### config.mk
export PLATFORM = asap7
export DESIGN_NAME = alu_exec_unit_flat
export DESIGN_NICKNAME = d
export VERILOG_FILES = /design/src/rtl/alu_pkg.sv /design/src/rtl/alu_exec_unit_if.sv /design/src/rtl/alu_iter_core.sv /design/src/rtl/alu_exec_unit.sv /design/src/flat_wrapper.sv
export SDC_FILE = /design/constraint.sdc
export NUM_CORES = 1
export LEC_CHECK = 0
export BUFFER_PORTS_ARGS = -buffer_cell BUFx4_ASAP7_75t_R
export CAP_MARGIN = 20
export CORE_MARGIN = 1
export CORE_UTILIZATION = 67
export CORNER = BC
export DETAILED_ROUTE_END_ITERATION = 12
export GPL_TIMING_DRIVEN = 0
export PLACE_DENSITY = 0.89
export SYNTH_ARGS = -nofsm -noshare
export SYNTH_HDL_FRONTEND = slang
export SYNTH_SLANG_ARGS = --single-unit
### constraint.sdc
# times in ps, capacitances in fF
create_clock -name clk -period 690 [get_ports clk]
set_input_delay 69 -clock clk [delete_from_list [all_inputs] [get_ports clk]]
set_output_delay 69 -clock clk [all_outputs]
set_load 0.5 [all_outputs]
### src/rtl/alu_pkg.sv
// ============================================================================
// Module   : alu_pkg
// Brief    : Opcodes and FSM state encodings shared by the execution ALU and
//            alu_control.
// Revision : 1.0  initial release
// ============================================================================
`default_nettype none

package alu_pkg;

  localparam logic [3:0] OP_ADD   = 4'b0001;
  localparam logic [3:0] OP_SUB   = 4'b0010;
  localparam logic [3:0] OP_MUL   = 4'b0100;
  localparam logic [3:0] OP_DIV   = 4'b1000;
  localparam logic [3:0] OP_ADDR  = 4'b1100;
  localparam logic [3:0] OP_PASSB = 4'b1110;
  localparam logic [3:0] OP_CMP   = 4'b1111;

  typedef enum logic [1:0] {
    ST_IDLE = 2'd0,
    ST_ITER = 2'd1,
    ST_DONE = 2'd2
  } alu_state_t;

endpackage

`default_nettype wire

### src/rtl/alu_exec_unit_if.sv
// ============================================================================
// Module   : alu_exec_unit_if
// Brief    : Start/done handshake and operand/result bus of the execution ALU.
//            ovfFlag exists only when ALU_OVERFLOW_EN is defined.
// Revision : 1.0  initial release
// ============================================================================
`default_nettype none

interface alu_exec_unit_if #(
  parameter int WIDTH = 16
);
  logic             start;
  logic [3:0]       ctrlIn;
  logic [WIDTH-1:0] opA;
  logic [WIDTH-1:0] opB;
  logic             busy;
  logic             done;
  logic [WIDTH-1:0] result;
  logic [WIDTH-1:0] resultHi;
  logic             zeroFlag;
  logic             divByZero;
  logic             illegalOp;
`ifdef ALU_OVERFLOW_EN
  logic             ovfFlag;
`endif

  modport master (
`ifdef ALU_OVERFLOW_EN
    input  ovfFlag,
`endif
    output start, ctrlIn, opA, opB,
    input  busy, done, result, resultHi, zeroFlag, divByZero, illegalOp
  );

  modport slave (
`ifdef ALU_OVERFLOW_EN
    output ovfFlag,
`endif
    input  start, ctrlIn, opA, opB,
    output busy, done, result, resultHi, zeroFlag, divByZero, illegalOp
  );
endinterface

`default_nettype wire

### src/rtl/alu_iter_core.sv
// ============================================================================
// Module   : alu_iter_core
// Brief    : Shared one-bit-per-cycle engine: shift-add multiply or restoring
//            divide over a {hi,lo} register pair.
// Revision : 1.0  initial release
// ============================================================================
`default_nettype none

module alu_iter_core #(
  parameter int WIDTH = 16
) (
  input  wire logic             clk,
  input  wire logic             rst,
  input  wire logic             load,
  input  wire logic             run,
  input  wire logic             mode,     // 1 = DIV, 0 = MUL, sampled on load
  input  wire logic [WIDTH-1:0] a,
  input  wire logic [WIDTH-1:0] b,
  output logic                  last,
  output logic [WIDTH-1:0]      next_lo,
  output logic [WIDTH-1:0]      next_hi
);
  localparam int CW = $clog2(WIDTH);

  logic [WIDTH-1:0] r_hi, r_lo, r_b;
  logic [CW-1:0]    r_cnt;
  logic             r_div;
  logic [WIDTH:0]   w_sum, w_shift, w_diff;

  always_comb begin
    w_sum   = {1'b0, r_hi} + (r_lo[0] ? {1'b0, r_b} : '0);
    w_shift = {r_hi, r_lo[WIDTH-1]};
    w_diff  = w_shift - {1'b0, r_b};
    next_hi = w_sum[WIDTH:1];
    next_lo = {w_sum[0], r_lo[WIDTH-1:1]};
    if (r_div) begin
      // Restoring step: keep the trial subtraction only when it did not borrow.
      if (!w_diff[WIDTH]) begin
        next_hi = w_diff[WIDTH-1:0];
        next_lo = {r_lo[WIDTH-2:0], 1'b1};
      end else begin
        next_hi = w_shift[WIDTH-1:0];
        next_lo = {r_lo[WIDTH-2:0], 1'b0};
      end
    end
    last = run && (r_cnt == CW'(WIDTH - 1));
  end

  always_ff @(posedge clk) begin
    if (rst) begin
      r_hi  <= '0;
      r_lo  <= '0;
      r_b   <= '0;
      r_cnt <= '0;
      r_div <= 1'b0;
    end else if (load) begin
      r_hi  <= '0;
      r_lo  <= mode ? a : b;
      r_b   <= mode ? b : a;
      r_cnt <= '0;
      r_div <= mode;
    end else if (run) begin
      r_hi  <= next_hi;
      r_lo  <= next_lo;
      r_cnt <= r_cnt + 1'b1;
    end
  end

endmodule

`default_nettype wire

### src/rtl/alu_exec_unit.sv
// ============================================================================
// Module   : alu_exec_unit
// Brief    : Execution-stage ALU with single-cycle ops and iterative MUL/DIV.
//            Optional signed overflow output under macro ALU_OVERFLOW_EN.
// Revision : 1.0  initial release
// ============================================================================
`default_nettype none

module alu_exec_unit
  import alu_pkg::*;
#(
  parameter int WIDTH = 16
) (
  input  wire logic     clk,
  input  wire logic     rst,
  alu_exec_unit_if.slave bus
);
  alu_state_t       r_state, w_state_nxt;
  logic             w_accept, w_iter_op, w_last;
  logic [WIDTH-1:0] w_sum, w_diff, w_next_lo, w_next_hi;
  logic [WIDTH-1:0] r_result, r_result_hi;
  logic             r_zero, r_dbz, r_ill, r_is_mul;

  assign w_sum     = bus.opA + bus.opB;
  assign w_diff    = bus.opA - bus.opB;
  assign w_accept  = bus.start && (r_state == ST_IDLE);
  assign w_iter_op = (bus.ctrlIn == OP_MUL) ||
                     ((bus.ctrlIn == OP_DIV) && (bus.opB != '0));

  alu_iter_core #(.WIDTH(WIDTH)) u_iter (
    .clk     (clk),
    .rst     (rst),
    .load    (w_accept && w_iter_op),
    .run     (r_state == ST_ITER),
    .mode    (bus.ctrlIn == OP_DIV),
    .a       (bus.opA),
    .b       (bus.opB),
    .last    (w_last),
    .next_lo (w_next_lo),
    .next_hi (w_next_hi)
  );

  always_ff @(posedge clk) begin
    if (rst) r_state <= ST_IDLE;
    else     r_state <= w_state_nxt;
  end

  always_comb begin
    w_state_nxt = r_state;
    bus.busy    = (r_state != ST_IDLE);
    bus.done    = (r_state == ST_DONE);
    case (r_state)
      ST_IDLE: if (w_accept) w_state_nxt = w_iter_op ? ST_ITER : ST_DONE;
      ST_ITER: if (w_last)   w_state_nxt = ST_DONE;
      ST_DONE: w_state_nxt = ST_IDLE;
      default: w_state_nxt = ST_IDLE;
    endcase
  end

  always_ff @(posedge clk) begin
    if (rst) begin
      r_result    <= '0;
      r_result_hi <= '0;
      r_zero      <= 1'b0;
      r_dbz       <= 1'b0;
      r_ill       <= 1'b0;
      r_is_mul    <= 1'b0;
    end else if (w_accept) begin
      r_dbz    <= 1'b0;
      r_ill    <= 1'b0;
      r_is_mul <= (bus.ctrlIn == OP_MUL);
      case (bus.ctrlIn)
        OP_ADD, OP_ADDR: begin
          r_result    <= w_sum;
          r_result_hi <= '0;
          r_zero      <= (w_sum == '0);
        end
        OP_SUB: begin
          r_result    <= w_diff;
          r_result_hi <= '0;
          r_zero      <= (w_diff == '0);
        end
        OP_PASSB: begin
          r_result    <= bus.opB;
          r_result_hi <= '0;
          r_zero      <= (bus.opB == '0);
        end
        OP_CMP: begin
          r_result    <= '0;
          r_result_hi <= '0;
          r_zero      <= (w_diff == '0);
        end
        OP_MUL: ;  // results land when the iteration finishes
        OP_DIV: begin
          if (bus.opB == '0) begin
            r_result    <= '1;
            r_result_hi <= bus.opA;
            r_zero      <= 1'b0;
            r_dbz       <= 1'b1;
          end
        end
        default: begin
          r_result    <= '0;
          r_result_hi <= '0;
          r_zero      <= 1'b1;
          r_ill       <= 1'b1;
        end
      endcase
    end else if (w_last) begin
      r_result    <= w_next_lo;
      r_result_hi <= w_next_hi;
      r_zero      <= r_is_mul ? ({w_next_hi, w_next_lo} == '0) : (w_next_lo == '0);
    end
  end

  assign bus.result    = r_result;
  assign bus.resultHi  = r_result_hi;
  assign bus.zeroFlag  = r_zero;
  assign bus.divByZero = r_dbz;
  assign bus.illegalOp = r_ill;

`ifdef ALU_OVERFLOW_EN
  logic r_ovf, w_add_ovf, w_sub_ovf;
  // Signed overflow: operands agree (add) / differ (sub) in sign but the result flips.
  assign w_add_ovf = (bus.opA[WIDTH-1] == bus.opB[WIDTH-1]) && (w_sum[WIDTH-1]  != bus.opA[WIDTH-1]);
  assign w_sub_ovf = (bus.opA[WIDTH-1] != bus.opB[WIDTH-1]) && (w_diff[WIDTH-1] != bus.opA[WIDTH-1]);

  always_ff @(posedge clk) begin
    if (rst) begin
      r_ovf <= 1'b0;
    end else if (w_accept) begin
      case (bus.ctrlIn)
        OP_ADD:         r_ovf <= w_add_ovf;
        OP_SUB, OP_CMP: r_ovf <= w_sub_ovf;
        default:        r_ovf <= 1'b0;
      endcase
    end
  end

  assign bus.ovfFlag = r_ovf;
`endif

endmodule

`default_nettype wire

### src/flat_wrapper.sv
// flat-port wrapper written by rule: the top's interface ports become plain ports
module alu_exec_unit_flat import alu_pkg::*;
#(
  parameter int WIDTH = 16
)
  (clk, rst, bus_start, bus_ctrlIn, bus_opA, bus_opB, bus_busy, bus_done, bus_result, bus_resultHi, bus_zeroFlag, bus_divByZero, bus_illegalOp);
  alu_exec_unit_if #(.WIDTH(WIDTH)) bus_i ();
  input  wire logic clk;
  input  wire logic rst;
  input wire logic [$bits(bus_i.start)-1:0] bus_start;
  input wire logic [$bits(bus_i.ctrlIn)-1:0] bus_ctrlIn;
  input wire logic [$bits(bus_i.opA)-1:0] bus_opA;
  input wire logic [$bits(bus_i.opB)-1:0] bus_opB;
  output wire logic [$bits(bus_i.busy)-1:0] bus_busy;
  output wire logic [$bits(bus_i.done)-1:0] bus_done;
  output wire logic [$bits(bus_i.result)-1:0] bus_result;
  output wire logic [$bits(bus_i.resultHi)-1:0] bus_resultHi;
  output wire logic [$bits(bus_i.zeroFlag)-1:0] bus_zeroFlag;
  output wire logic [$bits(bus_i.divByZero)-1:0] bus_divByZero;
  output wire logic [$bits(bus_i.illegalOp)-1:0] bus_illegalOp;
  assign bus_i.start = bus_start;
  assign bus_i.ctrlIn = bus_ctrlIn;
  assign bus_i.opA = bus_opA;
  assign bus_i.opB = bus_opB;
  assign bus_busy = bus_i.busy;
  assign bus_done = bus_i.done;
  assign bus_result = bus_i.result;
  assign bus_resultHi = bus_i.resultHi;
  assign bus_zeroFlag = bus_i.zeroFlag;
  assign bus_divByZero = bus_i.divByZero;
  assign bus_illegalOp = bus_i.illegalOp;
  alu_exec_unit #(.WIDTH(WIDTH)) u_core (.clk(clk), .rst(rst), .bus(bus_i));
endmodule
==> results_dict.tcl, run 1 <==
set metrics [dict create \
    r2r_start "u_core.u_iter.r_lo[0]" \
    cellLeakagePower_uw 0.114 \
    ant_nets 0 \
    initialDrtViolationCount 456 \
    finalNetCount 1375 \
    grt_pass1_wl_um 5830 \
    die_h_um 16.7 \
    status "finished, final reports clean" \
    ir_drop_mv 2.01 \
    synth_cells 1266 \
    max_cap_violations 0 \
    clock_path_buffers 2 \
    synth_area_sq_um 146 \
    yosysWarnings 1 \
    stdcell_count 1442 \
    ys_ff_latch 91 \
    first_pass_iters 4 \
    cts_tree "built" \
    rsz0062_at_grt "no" \
    pwr_density_cell_nw_per_um2 4380 \
    die_x_um 16.7 \
    syn-num-nets 1311 \
    setup.worst_path.start "u_core.u_iter.r_lo[0]" \
    path_class "reg2reg" \
    maxSlewHeadroom 0.751 \
    insertion_delay_ps 52 \
    worstHoldStart "rst" \
    cts_root_buf "BUFx4" \
    wl_per_cell_um 2.68 \
    die_area_sq_um 280 \
    cts-resized-gates 0 \
    async_flop_share 0 \
    synth_cell_type_count 49 \
    first_global_vias 11200 \
    crit_required_ps 735 \
    fp-row-count 54 \
    routed_wl_um 3870 \
    area_growth_pct 7.55 \
    critPathArrivalTime_ps 600 \
    critPathCaptureType "register" \
    start_util 0.680 \
    postCtsSetupBuffers 0 \
    drive_gt1_frac 0.452 \
    grt_use_total 0.163 \
    dpl.cell_count 1427 \
    port_buffers 53 \
    maxSlewViolCount 0 \
    yosysSeqAreaShare 0.182 \
    hold_class "in2reg" \
    fin_crit_sh 0.805 \
    hold_viol_final 0 \
    core_sq_um 214 \
    critPathMaxFanout 10 \
    worst_pin_slew_ps 79.7 \
    htreeDepth 3 \
    clk_pin_slew_ps 24 \
    period_needed_ps 555 \
    hold_buffers 0 \
    dp_hpwl_um 3020 \
    n_antenna_cell 0 \
    avgSynthCellArea_sq_um 0.115 \
    grt_max_degree 17 \
    tns_ps 0 \
    cts_made_buffers 9 \
    fin_skew_ps 4.71 \
    power_uw 686 \
    vias 12600 \
    ioPinCount 76 \
    gp_congestion 0.663 \
    viasPerCell 8.75 \
    gr-total-overflow 0 \
    finalSetupViolCount 0 \
    start_kind "register" \
    max_freq_mhz 1800 \
    drc 0 \
    synth_ff_type "DFFHQNx1" \
    clock-sinks 91 \
]
-- critical path: stages (launching register included) --
cell and delay (ps):
DFFHQNx1 37, BUFx2 26, BUFx2 30, BUFx2 33
BUFx2 35, BUFx2 35, OR2x2 25, FAx1 24
INVx1 19, AO21x1 18, AO221x1 28, AO31x2 17
AND2x2 16, XNOR2x2 20, AO221x1 22, OR4x1 28
OR2x2 19, OR5x1 31, OR5x1 38, AOI21x1 12
OA31x2 21
-- stage by stage --
stage | utilization | setup WS, ps | cell area (sq um) | hold slack [ps]
after floorplan | - | 200 | 146 | 39.1
after global placement | 0.719 | 147 | 154 | 40.5
after detailed placement | 0.719 | 145 | 154 | 40.4
after CTS | 0.731 | 147 | 157 | 37.0
after global routing | 0.731 | 130 | 157 | 35.3
final | 0.731 | 135 | 157 | 36.7
-- final cells by class --
class / count / area [sq um]
multi-input combinational: 927 / 104
fill: 1123 / 57.6
sequential: 91 / 26.5
buffer: 117 / 9.14
inverter: 131 / 5.85
timing repair buffer: 53 / 5.41
tap: 108 / 3.15
clock buffer: 11 / 1.79
clock inverter: 4 / 0.642
-- power by group --
group / internal (uW) / switching [uW] / leakage (uW)
clock network: 75.0 / 81.8 / 0.00195
registers: 213 / 6.22 / 0.0149
logic: 156 / 154 / 0.0969
total: 444 / 242 / 0.114
-- cells in the mapped netlist (14+ instances only) --
library cell  number  share of area
AO21x1           126          0.076
INVx1            126          0.038
BUFx2             98          0.049
DFFHQNx1          91           0.18
AND2x2            88          0.053
XNOR2x2           82          0.090
OA211x2           76          0.061
NAND2x1           67          0.040
AND3x1            51          0.031
OA21x2            46          0.032
NOR2x1            44          0.026
AO221x1           41          0.041
MAJx2             38          0.034
OR3x1             38          0.023
OR2x2             37          0.022
OR4x1             24          0.017
AOI21x1           16          0.013
XOR2x2            15          0.017
AO22x1            14          0.013
-- layout by cell type, fill, tap and decap left out, types with 14 or more instances in the layout --
cell / count
AND2x2: 88
AND3x1: 51
AO21x1: 126
AO221x1: 41
AO22x1: 14
AOI21x1: 16
BUFx2: 98
BUFx4: 63
DFFHQNx1: 91
INVx1: 126
MAJx2: 38
NAND2x1: 67
NOR2x1: 44
OA211x2: 76
OA21x2: 46
OR2x2: 37
OR3x1: 38
OR4x1: 24
XNOR2x2: 82
XOR2x2: 15
-- state kept, by name, summed over array words and instances, names as in the netlist --
register / count
u_core.bus.divByZero: 1
u_core.bus.illegalOp: 1
u_core.bus.result: 16
u_core.bus.resultHi: 16
u_core.bus.zeroFlag: 1
u_core.r_is_mul: 1
u_core.r_state: 2
u_core.u_iter.r_b: 16
u_core.u_iter.r_cnt: 4
u_core.u_iter.r_div: 1
u_core.u_iter.r_hi: 16
u_core.u_iter.r_lo: 16
-- final timing paths --
check / to / slack [ps] / cells past startpoint
min reg2reg: u_core.bus.resultHi[14] / 42 / 1
max: u_core.bus.zeroFlag / 135 / 20
max reg2reg: u_core.bus.zeroFlag / 135 / 20
min: u_core.bus.result[12] / 37 / 3
-- layer usage --
metal / track usage / vias up / wire length [um]
M7: 0 / - / 0
M6: 0 / 0 / 12
M5: 0.0373 / 8 / 131
M4: 0.0384 / 150 / 530
M3: 0.366 / 1179 / 2030
M2: 0.342 / 6683 / 1160
M1: - / 4603 / -
-- cell families after synthesis --
logic type	count (synthesis)	share of synthesized area
buf+inv	248	0.103
xor+xnor	98	0.108
flops	91	0.182
fa+ha+maj	44	0.0427
simple gates	390	0.246
compound gates	395	0.318
Note: power is estimated with default switching activity, not from simulation.
==> inputs of run 2 (changes only) <==
--- a/config.mk
+++ b/config.mk
@@ -5,14 +5,15 @@
 export SDC_FILE = /design/constraint.sdc
 export NUM_CORES = 1
 export LEC_CHECK = 0
+export ABC_AREA = 1
 export BUFFER_PORTS_ARGS = -buffer_cell BUFx4_ASAP7_75t_R
 export CAP_MARGIN = 20
 export CORE_MARGIN = 1
-export CORE_UTILIZATION = 67
+export CORE_UTILIZATION = 56
 export CORNER = BC
 export DETAILED_ROUTE_END_ITERATION = 12
 export GPL_TIMING_DRIVEN = 0
-export PLACE_DENSITY = 0.89
+export PLACE_DENSITY = 0.79
 export SYNTH_ARGS = -nofsm -noshare
 export SYNTH_HDL_FRONTEND = slang
 export SYNTH_SLANG_ARGS = --single-unit
==> constraint.sdc (replaced) <==
# times in ps, capacitances in fF
create_clock -name clk -period 480 [get_ports clk]
set_input_delay 48 -clock clk [delete_from_list [all_inputs] [get_ports clk]]
set_output_delay 48 -clock clk [all_outputs]
set_load 0.5 [all_outputs]
==> run 2 against run 1 <==
Net effect: via count down 5.0%; core utilization fell by 11 points; die area rose by 19%; fmax up 45%; area after synthesis up 1.8%; cell count grew 11%; first-iteration DRC count down 46%; clock power is 22% higher; critical path depth fell by 2; global-route usage is 3.4 points lower; clock-buffer cell count is 2 lower; non-clock buffer count shrank 36; largest power group unchanged.
==> results_dict.tcl, run 2 <==
set metrics [dict create \
    status "finished, final reports clean" \
    viasPerCell 7.52 \
    synth_cells 1394 \
    avgSynthCellArea_sq_um 0.106 \
    ys_ff_latch 91 \
    first_global_vias 10900 \
    synth_area_sq_um 148 \
    dp_hpwl_um 3050 \
    synth_cell_type_count 37 \
    finalSetupViolCount 0 \
    n_antenna_cell 0 \
    yosysWarnings 1 \
    die_h_um 18.3 \
    synthSimpleGateAreaFrac 0.288 \
    async_flop_share 0 \
    synth_comb_area_leader "compound AO/OA/AOI/OAI gates" \
    gr-total-overflow 0 \
    combPwrFrac 0.487 \
    final_cell_mix "INVx1 (213), NAND2x1 (186), NOR2x1 (142)" \
    syn-num-nets 1439 \
    area_growth_pct 8.63 \
    yosysMostFrequentCell "INVx1" \
    core_sq_um 258 \
    clock_path_buffers 2 \
    hold_class "in2reg" \
    max_cap_violations 0 \
    start_util 0.574 \
    routed_wl_um 3600 \
    grt_use_total 0.129 \
    power_uw 997 \
    hold_viol_final 0 \
    grt_max_degree 20 \
    cellLeakagePower_uw 0.109 \
    rsz0062_at_grt "no" \
    worst_pin_slew_ps 68.6 \
    yosys-top-cells-area "DFFHQNx1 (18%), NAND2x1 (11%), AOI21x1 (10%)" \
    cts_tree "built" \
    switching_share 0.419 \
    critPathMaxFanout 10 \
    clock-sinks 91 \
    synth-compound-area-share 0.340 \
    gp_congestion 0.637 \
    ioPinCount 76 \
    synthAdderAreaFrac 0.0127 \
    insertion_delay_ps 53 \
    max_freq_mhz 2610 \
    port_buffers 68 \
    period_needed_ps 383 \
    p_sw_uw 418 \
    postCtsSetupBuffers 0 \
    start_kind "register" \
    synth_common_cells "INVx1 (213), NAND2x1 (186), NOR2x1 (142)" \
    first_pass_iters 4 \
    fin_crit_sh 0.799 \
    ir_drop_mv 2.27 \
    vias 12000 \
    maxSlewViolCount 0 \
    power.share.clock 0.193 \
    p_int_uw 579 \
    drive_gt1_frac 0.277 \
    pwr_density_cell_nw_per_um2 6190 \
    yosysTopAreaCell "DFFHQNx1" \
    clk_pin_slew_ps 26 \
    critPathCaptureType "register" \
    fin_skew_ps 5.20 \
    finalNetCount 1518 \
    yosysSeqAreaShare 0.179 \
    wl_per_cell_um 2.25 \
    ant_nets 0 \
    synth_ff_type "DFFHQNx1" \
    cts_root_buf "BUFx4" \
    maxSlewHeadroom 0.786 \
    crit_required_ps 523 \
    initialDrtViolationCount 248 \
    sequentialPowerShare 0.320 \
    tns_ps 0 \
    synth_top_area_frac 0.179 \
    final_common_cell "INVx1" \
    path_class "reg2reg" \
    hold_buffers 0 \
    critPathArrivalTime_ps 427 \
    cts_made_buffers 9 \
    die_x_um 18.3 \
    fp-row-count 59 \
    die_area_sq_um 334 \
    drc 0 \
    cts-resized-gates 0 \
    synth-xor-area-share 0.0771 \
    htreeDepth 3 \
    grt_pass1_wl_um 5560 \
]
-- run 2: cell count changes after synthesis, moves of 49 or more --
cell / delta
BUFx2: -49
NOR2x1: +98
NAND2x1: +119
INVx1: +87
OAI21x1: +61
XNOR2x2: -66
AOI21x1: +112
OA211x2: -50
-- run 2: worst paths after layout --
| check | start | cells after the start | to | slack [ps] |
|---|---|---|---|---|
| max reg2reg | u_core.u_iter.r_lo[15] | 18 | u_core.bus.zeroFlag | 97 |
| max | u_core.u_iter.r_lo[15] | 18 | u_core.bus.zeroFlag | 97 |
| min | rst | 3 | u_core.bus.result[0] | 20 |
| min reg2reg | u_core.bus.result[12] | 2 | u_core.bus.result[12] | 46 |
-- run 2: through the flow --
| step | instances | setup slack [ps] | util | hold slack (ps) | cell area (sq um) |
|---|---|---|---|---|---|
| 3_5_place_dp | 1580 | 103 | 0.614 | 44.9 | 159 |
| 4_1_cts | 1596 | 105 | 0.624 | 17.9 | 161 |
| 3_3_place_gp | 1580 | 106 | 0.614 | 45.0 | 159 |
| 6_report | 1596 | 96.6 | 0.624 | 20.1 | 161 |
| 5_1_grt | 1596 | 91.2 | 0.624 | 18.0 | 161 |
| 2_1_floorplan | 1394 | 151 | - | 43.2 | 148 |
-- run 2: critical path, cell delays in order, from the launching register on --
cell      delay, ps
DFFHQNx1         57
INVx1            20
NOR2x1           19
FAx1             20
INVx1            14
NOR2x1           11
OAI21x1          15
OAI21x1          29
AOI21x1          26
XOR2x2           39
BUFx6f           20
NAND2x1           9
AOI21x1          17
NAND2x1          10
NOR2x1           12
NAND2x1          10
OAI21x1          11
AOI21x1           9
AOI21x1          10
-- run 2: kinds of logic after synthesis --
family / after synthesis
flops: 91
xor+xnor: 71
buf+inv: 289
fa+ha+maj: 11
simple gates: 472
compound gates: 460
-- run 2: power by group through the flow --
| stage | Clock (uW) | Combinational, uW | Sequential (uW) |
|---|---|---|---|
| floorplan | 0 | 403 | 329 |
| global placement | 0 | 478 | 331 |
| detailed placement | 0 | 482 | 331 |
| CTS | 191 | 483 | 319 |
| global route | 199 | 502 | 320 |
| finish | 192 | 485 | 319 |
-- run 2: final cells by class --
type / count / area [sq um]
Sequential cell: 91 / 26.5
Clock buffer: 9 / 0.919
Tap cell: 118 / 3.44
Fill cell: 1491 / 97.1
Clock inverter: 7 / 1.49
Buffer: 66 / 5.50
Inverter: 223 / 9.91
Multi-Input combinational cell: 1014 / 106
Timing Repair Buffer: 68 / 6.94
-- run 2: metal layers --
layer / vias up / track usage / routed length (um)
M1: 4679 / - / -
M2: 6439 / 0.281 / 1210
M3: 775 / 0.289 / 1930
M4: 101 / 0.0151 / 357
M5: 2 / 0.0308 / 106
M6: 0 / 0 / 0
M7: - / 0 / 0
==> inputs of run 3 (changes only) <==
==> constraint.sdc (replaced) <==
# times in ps, capacitances in fF
create_clock -name clk -period 350 [get_ports clk]
set_input_delay 35 -clock clk [delete_from_list [all_inputs] [get_ports clk]]
set_output_delay 35 -clock clk [all_outputs]
set_load 0.5 [all_outputs]
==> run 3 against run 2 <==
Net effect: critical endpoint unchanged; clock power increased by 38%; via count increased by 0.89%; global-route usage about the same; critical path type unchanged; worst hold slack got worse by 13 ps; wire length increased by 0.94%; total power increased by 41%; design area increased by 1.1%; non-clock buffer count increased by 19.
==> results_dict.tcl, run 3 (synthesis results as in run 2) <==
set metrics [dict create \
    r2r_cells 18 \
    start_util 0.574 \
    maxSlewHeadroom 0.782 \
    holdPathStages 3 \
    first_global_vias 10900 \
    finalSetupViolCount 0 \
    die_area_sq_um 334 \
    r2r_start "u_core.u_iter.r_lo[15]" \
    stdcell_count 1615 \
    fin_skew_ps 4.27 \
    hold_buffers 0 \
    path_class "reg2reg" \
    dpl-instance-area_sq_um 159 \
    worstHoldStart "rst" \
    multi_input_area_sq_um 106 \
    hold_viol_final 0 \
    max_cap_violations 0 \
    area_growth_pct 9.77 \
    initialDrtViolationCount 254 \
    clk_pin_slew_ps 25 \
    insertion_delay_ps 52 \
    critPathMaxFanout 10 \
    wl_per_cell_um 2.25 \
    cts_made_buffers 9 \
    ir_drop_mv 3.20 \
    final_cell_mix "INVx1 (213), NAND2x1 (186), NOR2x1 (142)" \
    gr-total-overflow 0 \
    grt_use_total 0.129 \
    dp_slack_ps -27.2 \
    n_antenna_cell 0 \
    start_kind "register" \
    fin_crit_sh 0.981 \
    max_freq_mhz 2910 \
    htreeDepth 3 \
    die_h_um 18.3 \
    first_pass_iters 4 \
    top_layer_used "M5" \
    cts_tree "built" \
    rsz0062_at_grt "no" \
    dpl.cell_count 1580 \
    wl_m3_um 1950 \
    die_x_um 18.3 \
    worst_pin_slew_ps 69.7 \
    ioPinCount 76 \
    vias 12100 \
    ant_nets 0 \
    routed_wl_um 3630 \
    clock-sinks 91 \
    nFillCells 1481 \
    cellLeakagePower_uw 0.111 \
    cts_root_buf "BUFx4" \
    final_common_cell "INVx1" \
    maxSlewViolCount 0 \
    port_buffers 68 \
    hold_class "in2reg" \
    core_sq_um 258 \
    status "finished, final reports clean" \
    fin_ws_ps 6.79 \
    clock_path_buffers 2 \
    grt_pass1_wl_um 5570 \
    fp-row-count 59 \
    setup.worst_path.start "u_core.u_iter.r_lo[15]" \
    critPathCaptureType "register" \
    wirelength_m2_um 1220 \
    gp_congestion 0.637 \
    pwr_density_cell_nw_per_um2 8670 \
    final_cell_area_sq_um 163 \
    drive_gt1_frac 0.287 \
    finalNetCount 1537 \
    crit_required_ps 393 \
    grt_max_degree 20 \
    viasPerCell 7.49 \
    critPathArrivalTime_ps 387 \
    regArea_sq_um 26.6 \
    dp_hpwl_um 3050 \
    drc 0 \
    dr_wl_m4_um 358 \
    period_needed_ps 343 \
    timing.hold.ws_ps 7.27 \
]
## run 3: metrics by stage
step	total power, uW	utilization	TNS, ps
finish	1410	0.630	0
global route	1440	0.630	0
CTS	1370	0.625	0
detailed placement	1110	0.614	-67.0
global placement	1110	0.614	-58.0
floorplan	1000	-	0
## run 3: final timing paths
kind                                end  slack (ps)
setup / recovery    u_core.bus.zeroFlag           7
hold / removal     u_core.bus.result[0]           7
setup reg to reg    u_core.bus.zeroFlag           7
hold reg to reg   u_core.bus.result[12]          46
## run 3: cell type report
class	instances	share of cell area
multi-input combinational	1014	0.653
sequential	91	0.163
inverter	223	0.0610
timing repair buffer	87	0.0529
buffer	66	0.0338
tap	118	0.0212
clock inverter	7	0.00914
clock buffer	9	0.00565
## run 3: critical path: stages, from the launching register on
cell      delay [ps]
DFFHQNx2          48
INVx1             15
NOR2x1            17
FAx1              19
INVx1             13
NOR2x1            11
OAI21x1           15
OAI21x1           21
AOI21x1           19
XOR2x2            37
BUFx6f            19
NAND2x1            9
AOI21x1           17
NAND2x1           10
NOR2x1            12
NAND2x1           10
OAI21x1           11
AOI21x1            9
AOI21x1           10
## run 3: routing by layer
metal / track usage / vias to the layer above
M7: 0 / -
M6: 0 / 0
M5: 0.0308 / 0
M4: 0.0151 / 92
M3: 0.290 / 780
M2: 0.281 / 6514
M1: - / 4717
## run 3: repair_timing
action	CTS	global route
endpoints found under the setup margin	4	2
gates cloned	0	1
gates resized for setup	1	2
pin swaps	1	4
setup buffers	3	15
## run 3: report_power, final
| part | internal (uW) | leakage [uW] | switching (uW) |
|---|---|---|---|
| sequential | 421 | 0.0150 | 16.2 |
| clock | 86.3 | 0.00150 | 178 |
| combinational | 319 | 0.0943 | 389 |
| total | 826 | 0.111 | 583 |
